File: src/rtl/alu_arbiter.sv
// alu_arbiter
//   Shares one combinational ALU between two requesters (0 = execute stage,
//   1 = address/branch helper). At most one operation is accepted per cycle.
//   The accepted operation's operands/control drive the ALU. Its result is
//   captured into that requester's response register, valid one cycle after
//   acceptance.
//
//   Build option: define ALU_ARB_RR_EN for round-robin contention using
//   last_grant. Without it, requester 0 always wins contention and requester 1
//   can starve.
//
// Ports (i = 0, 1):
//   clk, rst                  clock, synchronous active-high reset
//   req_valid_i / req_ready_i request handshake (ready == grant)
//   req_a_i, req_b_i          32-bit operands
//   req_aluc_i                6-bit ALU control, forwarded unchanged
//   rsp_valid_i / rsp_ready_i response handshake
//   rsp_result_i              registered ALU result
//   alu_a, alu_b, alu_aluc    shared ALU inputs (0 when nothing is granted)
//   alu_result                shared ALU combinational result
module alu_arbiter (
  input  logic        clk,
  input  logic        rst,
  input  logic        req_valid_0,
  output logic        req_ready_0,
  input  logic [31:0] req_a_0,
  input  logic [31:0] req_b_0,
  input  logic [5:0]  req_aluc_0,
  output logic        rsp_valid_0,
  input  logic        rsp_ready_0,
  output logic [31:0] rsp_result_0,
  input  logic        req_valid_1,
  output logic        req_ready_1,
  input  logic [31:0] req_a_1,
  input  logic [31:0] req_b_1,
  input  logic [5:0]  req_aluc_1,
  output logic        rsp_valid_1,
  input  logic        rsp_ready_1,
  output logic [31:0] rsp_result_1,
  output logic [31:0] alu_a,
  output logic [31:0] alu_b,
  output logic [5:0]  alu_aluc,
  input  logic [31:0] alu_result
);

  logic        rsp_valid_0_q, rsp_valid_0_d;
  logic        rsp_valid_1_q, rsp_valid_1_d;
  logic [31:0] rsp_result_0_q, rsp_result_0_d;
  logic [31:0] rsp_result_1_q, rsp_result_1_d;
  logic        elig_0, elig_1;
  logic        grant_0, grant_1;

`ifdef ALU_ARB_RR_EN
  logic        last_grant_q, last_grant_d;
`endif

  // Eligibility and grant. Reset masks both so nothing is accepted during rst.
  always_comb begin
    elig_0 = !rst && req_valid_0 && (!rsp_valid_0_q || rsp_ready_0);
    elig_1 = !rst && req_valid_1 && (!rsp_valid_1_q || rsp_ready_1);
`ifdef ALU_ARB_RR_EN
    // Under contention the requester that was not granted last wins.
    grant_0 = elig_0 && (!elig_1 || last_grant_q);
`else
    grant_0 = elig_0;
`endif
    grant_1 = elig_1 && !grant_0;
  end

  // Shared ALU input mux.
  always_comb begin
    alu_a    = '0;
    alu_b    = '0;
    alu_aluc = '0;
    if (grant_0) begin
      alu_a    = req_a_0;
      alu_b    = req_b_0;
      alu_aluc = req_aluc_0;
    end else if (grant_1) begin
      alu_a    = req_a_1;
      alu_b    = req_b_1;
      alu_aluc = req_aluc_1;
    end
  end

  // Response registers. A grant takes priority over a drain, so a response
  // consumed in the same cycle as a new acceptance stays valid with the new
  // result.
  always_comb begin
    rsp_valid_0_d  = rsp_valid_0_q;
    rsp_valid_1_d  = rsp_valid_1_q;
    rsp_result_0_d = rsp_result_0_q;
    rsp_result_1_d = rsp_result_1_q;
    if (grant_0) begin
      rsp_valid_0_d  = 1'b1;
      rsp_result_0_d = alu_result;
    end else if (rsp_ready_0) begin
      rsp_valid_0_d  = 1'b0;
    end
    if (grant_1) begin
      rsp_valid_1_d  = 1'b1;
      rsp_result_1_d = alu_result;
    end else if (rsp_ready_1) begin
      rsp_valid_1_d  = 1'b0;
    end
  end

`ifdef ALU_ARB_RR_EN
  always_comb begin
    last_grant_d = last_grant_q;
    if (grant_0)      last_grant_d = 1'b0;
    else if (grant_1) last_grant_d = 1'b1;
  end
`endif

  always_ff @(posedge clk) begin
    if (rst) begin
      rsp_valid_0_q  <= 1'b0;
      rsp_valid_1_q  <= 1'b0;
      rsp_result_0_q <= '0;
      rsp_result_1_q <= '0;
`ifdef ALU_ARB_RR_EN
      last_grant_q   <= 1'b1;
`endif
    end else begin
      rsp_valid_0_q  <= rsp_valid_0_d;
      rsp_valid_1_q  <= rsp_valid_1_d;
      rsp_result_0_q <= rsp_result_0_d;
      rsp_result_1_q <= rsp_result_1_d;
`ifdef ALU_ARB_RR_EN
      last_grant_q   <= last_grant_d;
`endif
    end
  end

  assign req_ready_0  = grant_0;
  assign req_ready_1  = grant_1;
  assign rsp_valid_0  = rsp_valid_0_q;
  assign rsp_valid_1  = rsp_valid_1_q;
  assign rsp_result_0 = rsp_result_0_q;
  assign rsp_result_1 = rsp_result_1_q;

endmodule

File: config.mk
export PLATFORM = ihp-sg13g2
export DESIGN_NAME = alu_arbiter
export DESIGN_NICKNAME = d
export VERILOG_FILES = /design/src/rtl/alu_arbiter.sv
export SDC_FILE = /design/constraint.sdc
export NUM_CORES = 1
export LEC_CHECK = 0
export BUFFER_PORTS_ARGS = -buffer_cell sg13g2_buf_1
export CAP_MARGIN = 20
export CORE_UTILIZATION = 40
export DETAILED_ROUTE_END_ITERATION = 10
export PLACE_DENSITY = 0.79
export SLEW_MARGIN = 40
export SYNTH_ARGS = -nofsm -noshare
export SYNTH_HDL_FRONTEND = slang
export SYNTH_SLANG_ARGS = --single-unit
File: constraint.sdc
create_clock -name clk -period 0.9 [get_ports clk]
set_input_delay 0.135 -clock clk [delete_from_list [all_inputs] [get_ports clk]]
set_output_delay 0.135 -clock clk [all_outputs]
set_load 0.01 [all_outputs]
==> run summary, run 1 <==
WP buf/inv = 4
Max-fanout violation count = 1
Synth top area share = 42.9%
FF+latch count, synth = 66
Routed Metal2 length = 13.3 mm
GRT Util Overall = 11.5%
R2R Setup Slk = -0.32 ns
CP dominant cell by count = buf_16
Number of global-route vias before repair = 5264
Family with the most delay on the worst path = buffers and inverters
Clock-pin slew on the worst setup and hold paths = 0.03 ns
First-pass GRT wire length = 37.5 mm
Hpwl dp = 20.4 mm
Vias after detailed routing = 5241
Tapcells inserted = 0
DP Area = 10800 µm²
Die H = 172 µm
Fin crit share = 164%
Status = finished with violations
Most common cell after layout, fill and taps aside = buf_1
CP cell instances = nand2b_2 > a221oi_1 > buf_4 > buf_16 > buf_16 > nand2_2 > o21ai_1 > buf_2
Share of cells above drive strength 1 = 24.5%
WP depth = 8
Failing checks = fanout limit, setup timing
Worst r2r dst = rsp_result_1[22]$_SDFFE_PP0P_
Pwr dens = 624 nW/µm²
DR WL/cell = 26.1 µm
Worst rel slew slack = 92.4%
Setup crit end = alu_a[15]
Htree depth = 4
Starting density of the core = 41.7%
Core Util, Final = 71.2%
Hold Vio Cnt, Final = 0
Clk buf depth = 2
GR Overflow Total = 0
Die X = 172 µm
Metal3 wire len = 12.3 mm
Iter 0 DRT Violations = 319
Leak = 446 nW
Final wirelength = 26.9 mm
I/O Pins = 316
Routed Antenna Nets = 0
Clock latency at the later pin of the worst-skew pair = 0.33 ns
Post-Syn Instances = 527
DRC viols = 0
Initial antenna violation count = 0
Nets = 1198
Final WS setup = -0.576 ns
Num rows = 35
WP data arrival = 1.34 ns
Sequential fraction of the synthesis area = 42.9%
# diodes = 0
Clock Sinks = 66
Placed insts = 954
Mapped cell area = 7540 µm²
Final Skew = 0.00535 ns
Gpl congestion = 0.642
Ys Warns = 1
HP Class = in2reg
Area growth, synth to finish = 70.9%
Critical path class = reg2out
Tot Pwr = 0.00805 W
Die area = 29700 µm²
Port Buffers = 315
Maximum vdd drop = 10.3 mV
RSZ-0062 raised after global routing = true
Core ar. = 18100 µm²
R2R depth = 8
Largest net degree at the start of global routing = 17
CP Launch Point = rsp_valid_0$_SDFFE_PP0P_
Setup crit start kind = flop
TritonCTS buffer count = 17
Vias/cell = 5.08
Top post-synthesis cells by area = dfrbpq_1 (43%), nand2b_1 (12%), nand2_1 (12%), o21ai_1 (8.4%), a21oi_1 (7.9%)
CP max FO = 6
Critical path endpoint category = output port
Cell area after layout = 12900 µm²
Metal4 WL post-DR = 1.22 mm
Final max-slew violation count = 0
Post-route minimum period = 1.48 ns
Non-Filler Instances = 1032
Crit Reg-Reg Startpoint = rsp_valid_0$_SDFFE_PP0P_
Worst Path Required = 0.76 ns
Leading area contributor after synthesis = dfrbpq_1
CP max stage cell = dfrbpq_2
Clk root buf = buf_4
Netlist cell types = 16
Endpoints failing setup = 133
CTS tree = built
Syn Area/Cell = 14.3 µm²
Most frequent cells in the layout = buf_1 (286), nand2b_1 (103), buf_2 (89), nand2_1 (84), nand2_2 (83)
Fmax = 678 MHz
First drt pass iteration count = 4
Max_cap viols = 0
Actual slew at the worst max-slew pin = 0.190 ns
Slowest stage delay, CP = 0.19 ns
area by class of cell:
type,count,area (µm²)
clock inverter,14,76.2
inverter,2,10.9
tie,66,479
multi-input combinational,411,3790
clock buffer,17,392
sequential,66,3240
fill,831,5210
timing repair buffer,456,4900
synthesized netlist by cell type:
| library cell | number |
|---|---|
| nand2_1 | 127 |
| nand2b_1 | 103 |
| o21ai_1 | 70 |
| a21oi_1 | 66 |
| dfrbpq_1 | 66 |
| nand2_2 | 40 |
| buf_1 | 21 |
| buf_2 | 11 |
| buf_8 | 10 |
| buf_16 | 5 |
| inv_1 | 2 |
| nor2_1 | 2 |
| a221oi_1 | 1 |
| and2_1 | 1 |
| nand2b_2 | 1 |
| tiehi | 1 |
flip-flops by register name, indices dropped and copies added, names as in the netlist:
register      count
rsp_result_1     32
rsp_result_0     32
rsp_valid_0       1
rsp_valid_1       1
where the power goes:
group | total (W) | internal [W] | switching, W
Clock | 0.00231 | 0.00139 | 0.000927
Combinational | 0.00156 | 0.000827 | 0.000735
Sequential | 0.00417 | 0.00413 | 0.0000438
Total | 0.00805 | 0.00634 | 0.00171
cells by family (layout without fill, tap and decap cells):
group	after synthesis	in the layout	share of synthesized area, %
flip-flops	66	66	42.9
AND/OR/NAND/NOR	274	274	30.9
other	1	66	0.0962
AO/OA/AOI/OAI	137	137	16.5
buffers and inverters	49	489	9.62
metal layers:
metal	up-vias	GRT usage [%]	part of all wire, %
Metal1	2686	-	-
Metal2	2352	27.9	49
Metal3	199	18.9	46
Metal4	4	0.261	4.5
Metal5	-	0	0.18
what timing repair did:
action                                 4_1_cts  5_1_grt
pin swaps                                   30        6
hold buffers                                30        0
setup endpoints to repair                  134      137
endpoints found under the hold margin       53        0
setup buffers                                7       12
gates resized for setup                    108       90
worst register-to-register path, stage by stage, from the launching register on:
cell	delay, ns
dfrbpq_2	0.19
nand2b_2	0.05
a221oi_1	0.18
buf_4	0.19
buf_8	0.10
buf_2	0.11
buf_4	0.12
nand2_1	0.07
a21oi_1	0.08
stage by stage:
| stage | hold WS [ns] | setup slack, ns | setup TNS [ns] |
|---|---|---|---|
| global placement | 0.285 | -0.285 | -30.19 |
| finish | 0.0127 | -0.576 | -48.90 |
| detailed placement | 0.288 | -0.452 | -34.99 |
| floorplan | 0.238 | -0.0749 | -3.40 |
| global route | 0.0184 | -0.671 | -60.22 |
| CTS | 0.00153 | -0.583 | -45.72 |
worst min path at each step:
stage	from	to	slack (ns)	cells after the start
after floorplan	alu_result[12]	rsp_result_0[12]$_SDFFE_PP0P_	0.24	2
after global placement	rsp_result_0[7]$_SDFFE_PP0P_	rsp_result_0[7]$_SDFFE_PP0P_	0.28	2
after detailed placement	rsp_result_0[16]$_SDFFE_PP0P_	rsp_result_0[16]$_SDFFE_PP0P_	0.29	2
after CTS	alu_result[30]	rsp_result_1[30]$_SDFFE_PP0P_	0.002	3
after global routing	alu_result[30]	rsp_result_1[30]$_SDFFE_PP0P_	0.02	3
final	alu_result[30]	rsp_result_1[30]$_SDFFE_PP0P_	0.01	3
No activity file was read; power rests on OpenSTA's default activity.
==> inputs of run 2 (changes only) <==
--- a/config.mk
+++ b/config.mk
@@ -9,7 +9,7 @@
 export CAP_MARGIN = 20
 export CORE_UTILIZATION = 40
 export DETAILED_ROUTE_END_ITERATION = 10
-export PLACE_DENSITY = 0.79
+export PLACE_DENSITY = 0.88
 export SLEW_MARGIN = 40
 export SYNTH_ARGS = -nofsm -noshare
 export SYNTH_HDL_FRONTEND = slang
==> run 2 against run 1 <==
Net effect: the run still ends with fanout limit, setup timing unresolved; non-clock buffer count shrank 4; power shrank 0.43%; count of clock-buffer cells in the layout is the same; global-route usage grew 0.43 points; utilization shrank 1.1 points.
==> run summary, run 2 (same netlist as run 1, synthesis figures left out) <==
Clock-pin slew on the worst setup and hold paths = 0.04 ns (about the same)
Num rows = 35 (unchanged)
DR WL/cell = 27.0 µm (+3.6%)
Final max-slew violation count = 0 (unchanged)
Hold_sp = alu_result[17]
Vias/cell = 5.29 (+4.2%)
Core ar. = 18100 µm² (unchanged)
Non-Filler Instances = 1028 (-0.39%)
GRT Util Overall = 12.0% (+0.43 points)
Metal4 WL post-DR = 1.87 mm (+53%)
First drt pass iteration count = 5 (+1)
Iter 0 DRT Violations = 391 (+23%)
Hpwl dp = 20.4 mm (about the same)
Actual slew at the worst max-slew pin = 0.210 ns (+0.0204 ns)
Die H = 172 µm (unchanged)
Tapcells inserted = 0 (unchanged)
I/O Pins = 316 (unchanged)
Worst rel slew slack = 91.6% (-0.81 points)
Fill cell count = 832 (+0.12%)
Initial antenna violation count = 0 (unchanged)
Clock latency at the later pin of the worst-skew pair = 0.33 ns (about the same)
GR Overflow Total = 0 (unchanged)
Final wirelength = 27.8 mm (+3.2%)
Crit Reg-Reg Startpoint = rsp_valid_0$_SDFFE_PP0P_
Fmax = 664 MHz (-2.0%)
Htree depth = 4 (unchanged)
Clk root buf = buf_4
Share of cells above drive strength 1 = 22.9% (-1.7 points)
HP Class = in2reg
WP data arrival = 1.37 ns (+0.03 ns)
RSZ-0062 raised after global routing = true
Area growth, synth to finish = 68.1%
# diodes = 0 (unchanged)
Routed Antenna Nets = 0 (unchanged)
CTS tree = built
Most common cell after layout, fill and taps aside = buf_1
Clock Sinks = 66 (unchanged)
Gpl congestion = 0.635 (-1.0%)
Setup crit start kind = flop
Worst Path Required = 0.76 ns (about the same)
Critical path class = reg2out
Post-route minimum period = 1.51 ns (+0.0297 ns)
Die area = 29700 µm² (unchanged)
TritonCTS buffer count = 17 (unchanged)
Status = finished with violations
Critical path endpoint category = output port
CP max FO = 8 (+2)
Routed Metal2 length = 14.7 mm (+10%)
Pwr dens = 632 nW/µm² (+1.2%)
Maximum vdd drop = 22.6 mV (+120%)
DRC viols = 0 (unchanged)
Placed insts = 951 (-0.31%)
Final Skew = 0.00558 ns (+0.000228 ns)
Final WS setup = -0.606 ns (-0.0297 ns)
Number of global-route vias before repair = 5297 (+0.63%)
Cell area after layout = 12700 µm² (-1.6%)
Max_cap viols = 0 (unchanged)
CP Launch Point = rsp_valid_0$_SDFFE_PP0P_
Die X = 172 µm (unchanged)
Max-fanout violation count = 1 (unchanged)
Nets = 1194 (-0.33%)
Largest net degree at the start of global routing = 17 (unchanged)
Failing checks = fanout limit, setup timing
DP Area = 10800 µm² (about the same)
Metal3 wire len = 11.2 mm (-9.0%)
Leak = 454 nW (+1.8%)
Fin crit share = 167% (+3.3 points)
Starting density of the core = 41.7% (unchanged)
Hold Vio Cnt, Final = 0 (unchanged)
Port Buffers = 315 (unchanged)
Vias after detailed routing = 5442 (+3.8%)
Clk buf depth = 2 (unchanged)
First-pass GRT wire length = 39.2 mm (+4.5%)
Most frequent cells in the layout = buf_1 (296), nand2b_1 (103), nand2_1 (90), nand2_2 (77), buf_2 (75)
Endpoints failing setup = 127 (-4.5%)
[run 2: cell type report]
cell class | count | area [µm²] | share of cell area, %
clock inverter | 14 | 76.2 | 0.601
multi-input combinational | 411 | 3780 | 29.8
clock buffer | 17 | 392 | 3.09
timing repair buffer | 452 | 4710 | 37.1
tie | 66 | 479 | 3.78
inverter | 2 | 10.9 | 0.0858
sequential | 66 | 3240 | 25.5
[run 2: critical path, cell delays in order (launching register included)]
cell and delay (ns):
dfrbpq_2 0.19, nand2b_2 0.05, a221oi_1 0.20, buf_8 0.18, buf_16 0.09, buf_16 0.07
nand2_2 0.06, o21ai_1 0.07, buf_2 0.13
[run 2: routing by layer]
metal	global-route usage [%]	vias up	part of all wire, %
Metal2	31.8	2488	53
Metal4	0.460	0	6.7
Metal3	17.2	274	40
Metal5	0	-	0
Metal1	-	2680	-
[run 2: worst paths after layout]
kind | endpoint | slack, ns | cells after the start
max | alu_a[23] | -0.61 | 8
min | rsp_result_1[17]$_SDFFE_PP0P_ | 0.02 | 3
max reg2reg | rsp_result_1[3]$_SDFFE_PP0P_ | -0.34 | 9
min reg2reg | rsp_result_0[20]$_SDFFE_PP0P_ | 0.30 | 2
[run 2: timing repair]
| item | CTS | global route |
|---|---|---|
| gates resized for setup | 115 | 54 |
| endpoints found under the setup margin | 135 | 136 |
| hold buffers | 29 | 2 |
| setup buffers | 7 | 11 |
| hold endpoints to repair | 49 | 2 |
| cloned | 0 | 0 |
| pin swaps | 17 | 13 |
[run 2: through the flow]
stage               setup WS [ns]  hold WS, ns  setup TNS, ns  utilization (%)  total power [W]
floorplan                 -0.0749        0.238          -3.40                -          0.00481
global placement           -0.264        0.282         -27.79             59.6          0.00539
detailed placement         -0.320        0.287         -33.90             59.6          0.00542
CTS                        -0.602      0.00100         -47.40             67.6          0.00790
global route               -0.708      0.00484         -57.37             70.1          0.00831
finish                     -0.606       0.0205         -47.00             70.1          0.00802
[run 2: where the power goes]
part | internal [W] | total, W | switching, W
Clock | 0.00138 | 0.00231 | 0.000923
Sequential | 0.00413 | 0.00418 | 0.0000447
Combinational | 0.000795 | 0.00153 | 0.000737
==> inputs of run 3 (changes only) <==
--- a/config.mk
+++ b/config.mk
@@ -7,6 +7,7 @@
 export LEC_CHECK = 0
 export BUFFER_PORTS_ARGS = -buffer_cell sg13g2_buf_1
 export CAP_MARGIN = 20
+export CORE_MARGIN = 22
 export CORE_UTILIZATION = 40
 export DETAILED_ROUTE_END_ITERATION = 10
 export PLACE_DENSITY = 0.88
==> run 3 against run 2 <==
Net effect: the flow still finishes with violations (fanout limit, setup timing); via count down 1.6%; global-route usage decreased by 0.78 points; sequential share of layout area down 0.35 points; count of clock-buffer cells in the layout stayed put; cell area increased by 1.4%; critical endpoint is now rsp_result_1[13]$_SDFFE_PP0P_; setup slack worse by 0.018 ns; critical path depth increased by 5; register-to-register slack worse by 0.28 ns; clock skew down 0.0022 ns; first-iteration DRC count is 19% lower.
==> run summary, run 3 (same netlist as run 1, synthesis figures left out) <==
Status = finished with violations
Failing checks = fanout limit, setup timing
R2R depth = 13 (+4)
Core ar. = 18600 µm² (+2.9%)
Vias/cell = 5.17 (-2.3%)
Htree depth = 4 (unchanged)
Non-Filler Instances = 1036 (+0.78%)
Actual slew at the worst max-slew pin = 0.225 ns (+0.0153 ns)
Reg area = 3240 µm² (unchanged)
Final max-slew violation count = 0 (unchanged)
WP data arrival = 1.72 ns (+0.35 ns)
CTS tree = built
DRC viols = 0 (unchanged)
Tapcells inserted = 0 (unchanged)
Multi-input gate area = 3750 µm² (-0.96%)
Most frequent cells in the layout = buf_1 (287), nand2b_1 (103), nand2_1 (93), buf_2 (89), nand2_2 (74)
# diodes = 0 (unchanged)
Leak = 491 nW (+8.1%)
Fill cell count = 828 (-0.48%)
Crit Reg-Reg Startpoint = rsp_valid_0$_SDFFE_PP0P_
Hold endpoint = rsp_valid_0$_SDFFE_PP0P_
Max-fanout violation count = 1 (unchanged)
HP Class = in2reg
Clk root buf = buf_4
Vias after detailed routing = 5356 (-1.6%)
Die H = 181 µm (+5.2%)
Nets = 1202 (+0.67%)
Endpoints failing setup = 134 (+5.5%)
I/O Pins = 316 (unchanged)
GRT Util Overall = 11.2% (-0.78 points)
Critical path endpoint category = flop
Post-route minimum period = 1.52 ns (+0.0180 ns)
Gpl congestion = 0.673 (+6.0%)
Routed Antenna Nets = 0 (unchanged)
Critical path class = reg2reg
Clock-pin slew on the worst setup and hold paths = 0.03 ns (about the same)
Max_cap viols = 0 (unchanged)
Final Skew = 0.00334 ns (-0.00224 ns)
DR WL/cell = 27.3 µm (+1.1%)
Setup crit start kind = flop
Area growth, synth to finish = 70.5%
Final wirelength = 28.3 mm (+1.9%)
Clk buf depth = 2 (unchanged)
Port Buffers = 315 (unchanged)
Worst r2r dst = rsp_result_1[13]$_SDFFE_PP0P_
GR Overflow Total = 0 (unchanged)
First-pass GRT wire length = 40.5 mm (+3.2%)
Hold Vio Cnt, Final = 0 (unchanged)
Num rows = 36 (+2.9%)
Largest net degree at the start of global routing = 17 (unchanged)
Die X = 181 µm (+5.2%)
Clock latency at the later pin of the worst-skew pair = 0.33 ns (about the same)
Tot Pwr = 0.00802 W (about the same)
Starting density of the core = 40.5% (-1.2 points)
Fin crit share = 169% (+2.0 points)
Min-Delay Path Depth = 4 (+1)
Maximum vdd drop = 7.88 mV (-65%)
Hold_sp = req_valid_0
Iter 0 DRT Violations = 318 (-19%)
R2R Setup Slk = -0.62 ns (-0.28 ns)
Final WS setup = -0.624 ns (-0.0180 ns)
Initial antenna violation count = 0 (unchanged)
Worst rel slew slack = 91.0% (-0.61 points)
Hpwl dp = 21.7 mm (+6.7%)
Most common cell after layout, fill and taps aside = buf_1
TritonCTS buffer count = 17 (unchanged)
RSZ-0062 raised after global routing = true
Number of global-route vias before repair = 5300 (+0.057%)
Pwr dens = 623 nW/µm² (-1.4%)
CP max FO = 7 (-1)
Die area = 32900 µm² (+11%)
Worst Path Required = 1.10 ns (+0.34 ns)
First drt pass iteration count = 4 (-1)
Fmax = 656 MHz (-1.2%)
Placed insts = 954 (+0.32%)
Share of cells above drive strength 1 = 23.5% (+0.60 points)
Clock Sinks = 66 (unchanged)
==> run 3: cell count changes in the layout (fill, tap and decap cells not counted), moves of 5 or more <==
cell	delta
buf_1	-9
buf_2	+14
a21oi_2	-5
buf_8	+5
buf_4	-5
a21oi_1	+5
==> run 3: worst max-delay path: stages (launching register included) <==
cell      delay [ns]
dfrbpq_2        0.19
nand2b_2        0.06
a221oi_1        0.22
buf_8           0.17
buf_1           0.10
buf_8           0.08
buf_8           0.06
buf_8           0.06
buf_8           0.06
buf_8           0.07
buf_16          0.07
buf_1           0.08
nand2_1         0.07
a21oi_1         0.10
==> run 3: worst max-delay path by stage <==
stage | start | endpoint | slack [ns] | cells past startpoint
after floorplan | rsp_valid_0$_SDFFE_PP0P_ | alu_a[0] | -0.07 | 7
after global placement | rsp_ready_0 | alu_a[6] | -0.30 | 8
after detailed placement | rsp_ready_0 | alu_b[25] | -0.36 | 8
after CTS | rsp_valid_0$_SDFFE_PP0P_ | alu_b[25] | -0.61 | 8
after global routing | rsp_valid_0$_SDFFE_PP0P_ | rsp_result_1[13]$_SDFFE_PP0P_ | -0.74 | 13
final | rsp_valid_0$_SDFFE_PP0P_ | rsp_result_1[13]$_SDFFE_PP0P_ | -0.62 | 13
==> run 3: area by class of cell <==
type	count	share of cell area (%)
clock buffers	17	3.05
multi-input cells	411	29.1
repair buffers	460	38.3
flip-flops and latches	66	25.2
tie cells	66	3.72
inverters	2	0.0846
clock inverters	14	0.592
==> run 3: power by group <==
part           switching (W)  internal (W)  total [W]
registers          0.0000431       0.00413    0.00417
clock network       0.000897       0.00138    0.00228
logic               0.000737      0.000823    0.00156
==> run 3: per-layer routing <==
layer / part of all wire, % / global-route usage [%] / vias to the layer above / wire (µm)
Metal1: - / - / 2693 / -
Metal5: 0 / 0 / - / 0
Metal3: 44 / 17.3 / 218 / 12300
Metal2: 52 / 28.5 / 2445 / 14700
Metal4: 4.5 / 0.383 / 0 / 1280
==> run 3: timing repair <==
item | in CTS | in global routing
gates resized for setup | 118 | 71
pin swaps | 13 | 8
setup endpoints to repair | 137 | 138
hold buffers | 32 | 0
hold endpoints to repair | 63 | 0
gates cloned | 0 | 0
setup buffers | 12 | 25
==> run 3: per-stage QoR <==
| step | cell area, µm² | utilization (%) | setup TNS (ns) | setup slack (ns) | hold slack (ns) |
|---|---|---|---|---|---|
| global placement | 10700 | 57.4 | -31.69 | -0.301 | 0.284 |
| floorplan | 8020 | - | -3.40 | -0.0749 | 0.238 |
| finish | 12900 | 69.1 | -53.98 | -0.624 | 0.0806 |
| global route | 12900 | 69.1 | -65.92 | -0.740 | 0.0829 |
| detailed placement | 10700 | 57.4 | -36.76 | -0.358 | 0.287 |
| CTS | 12300 | 66.0 | -55.04 | -0.609 | 0.0565 |
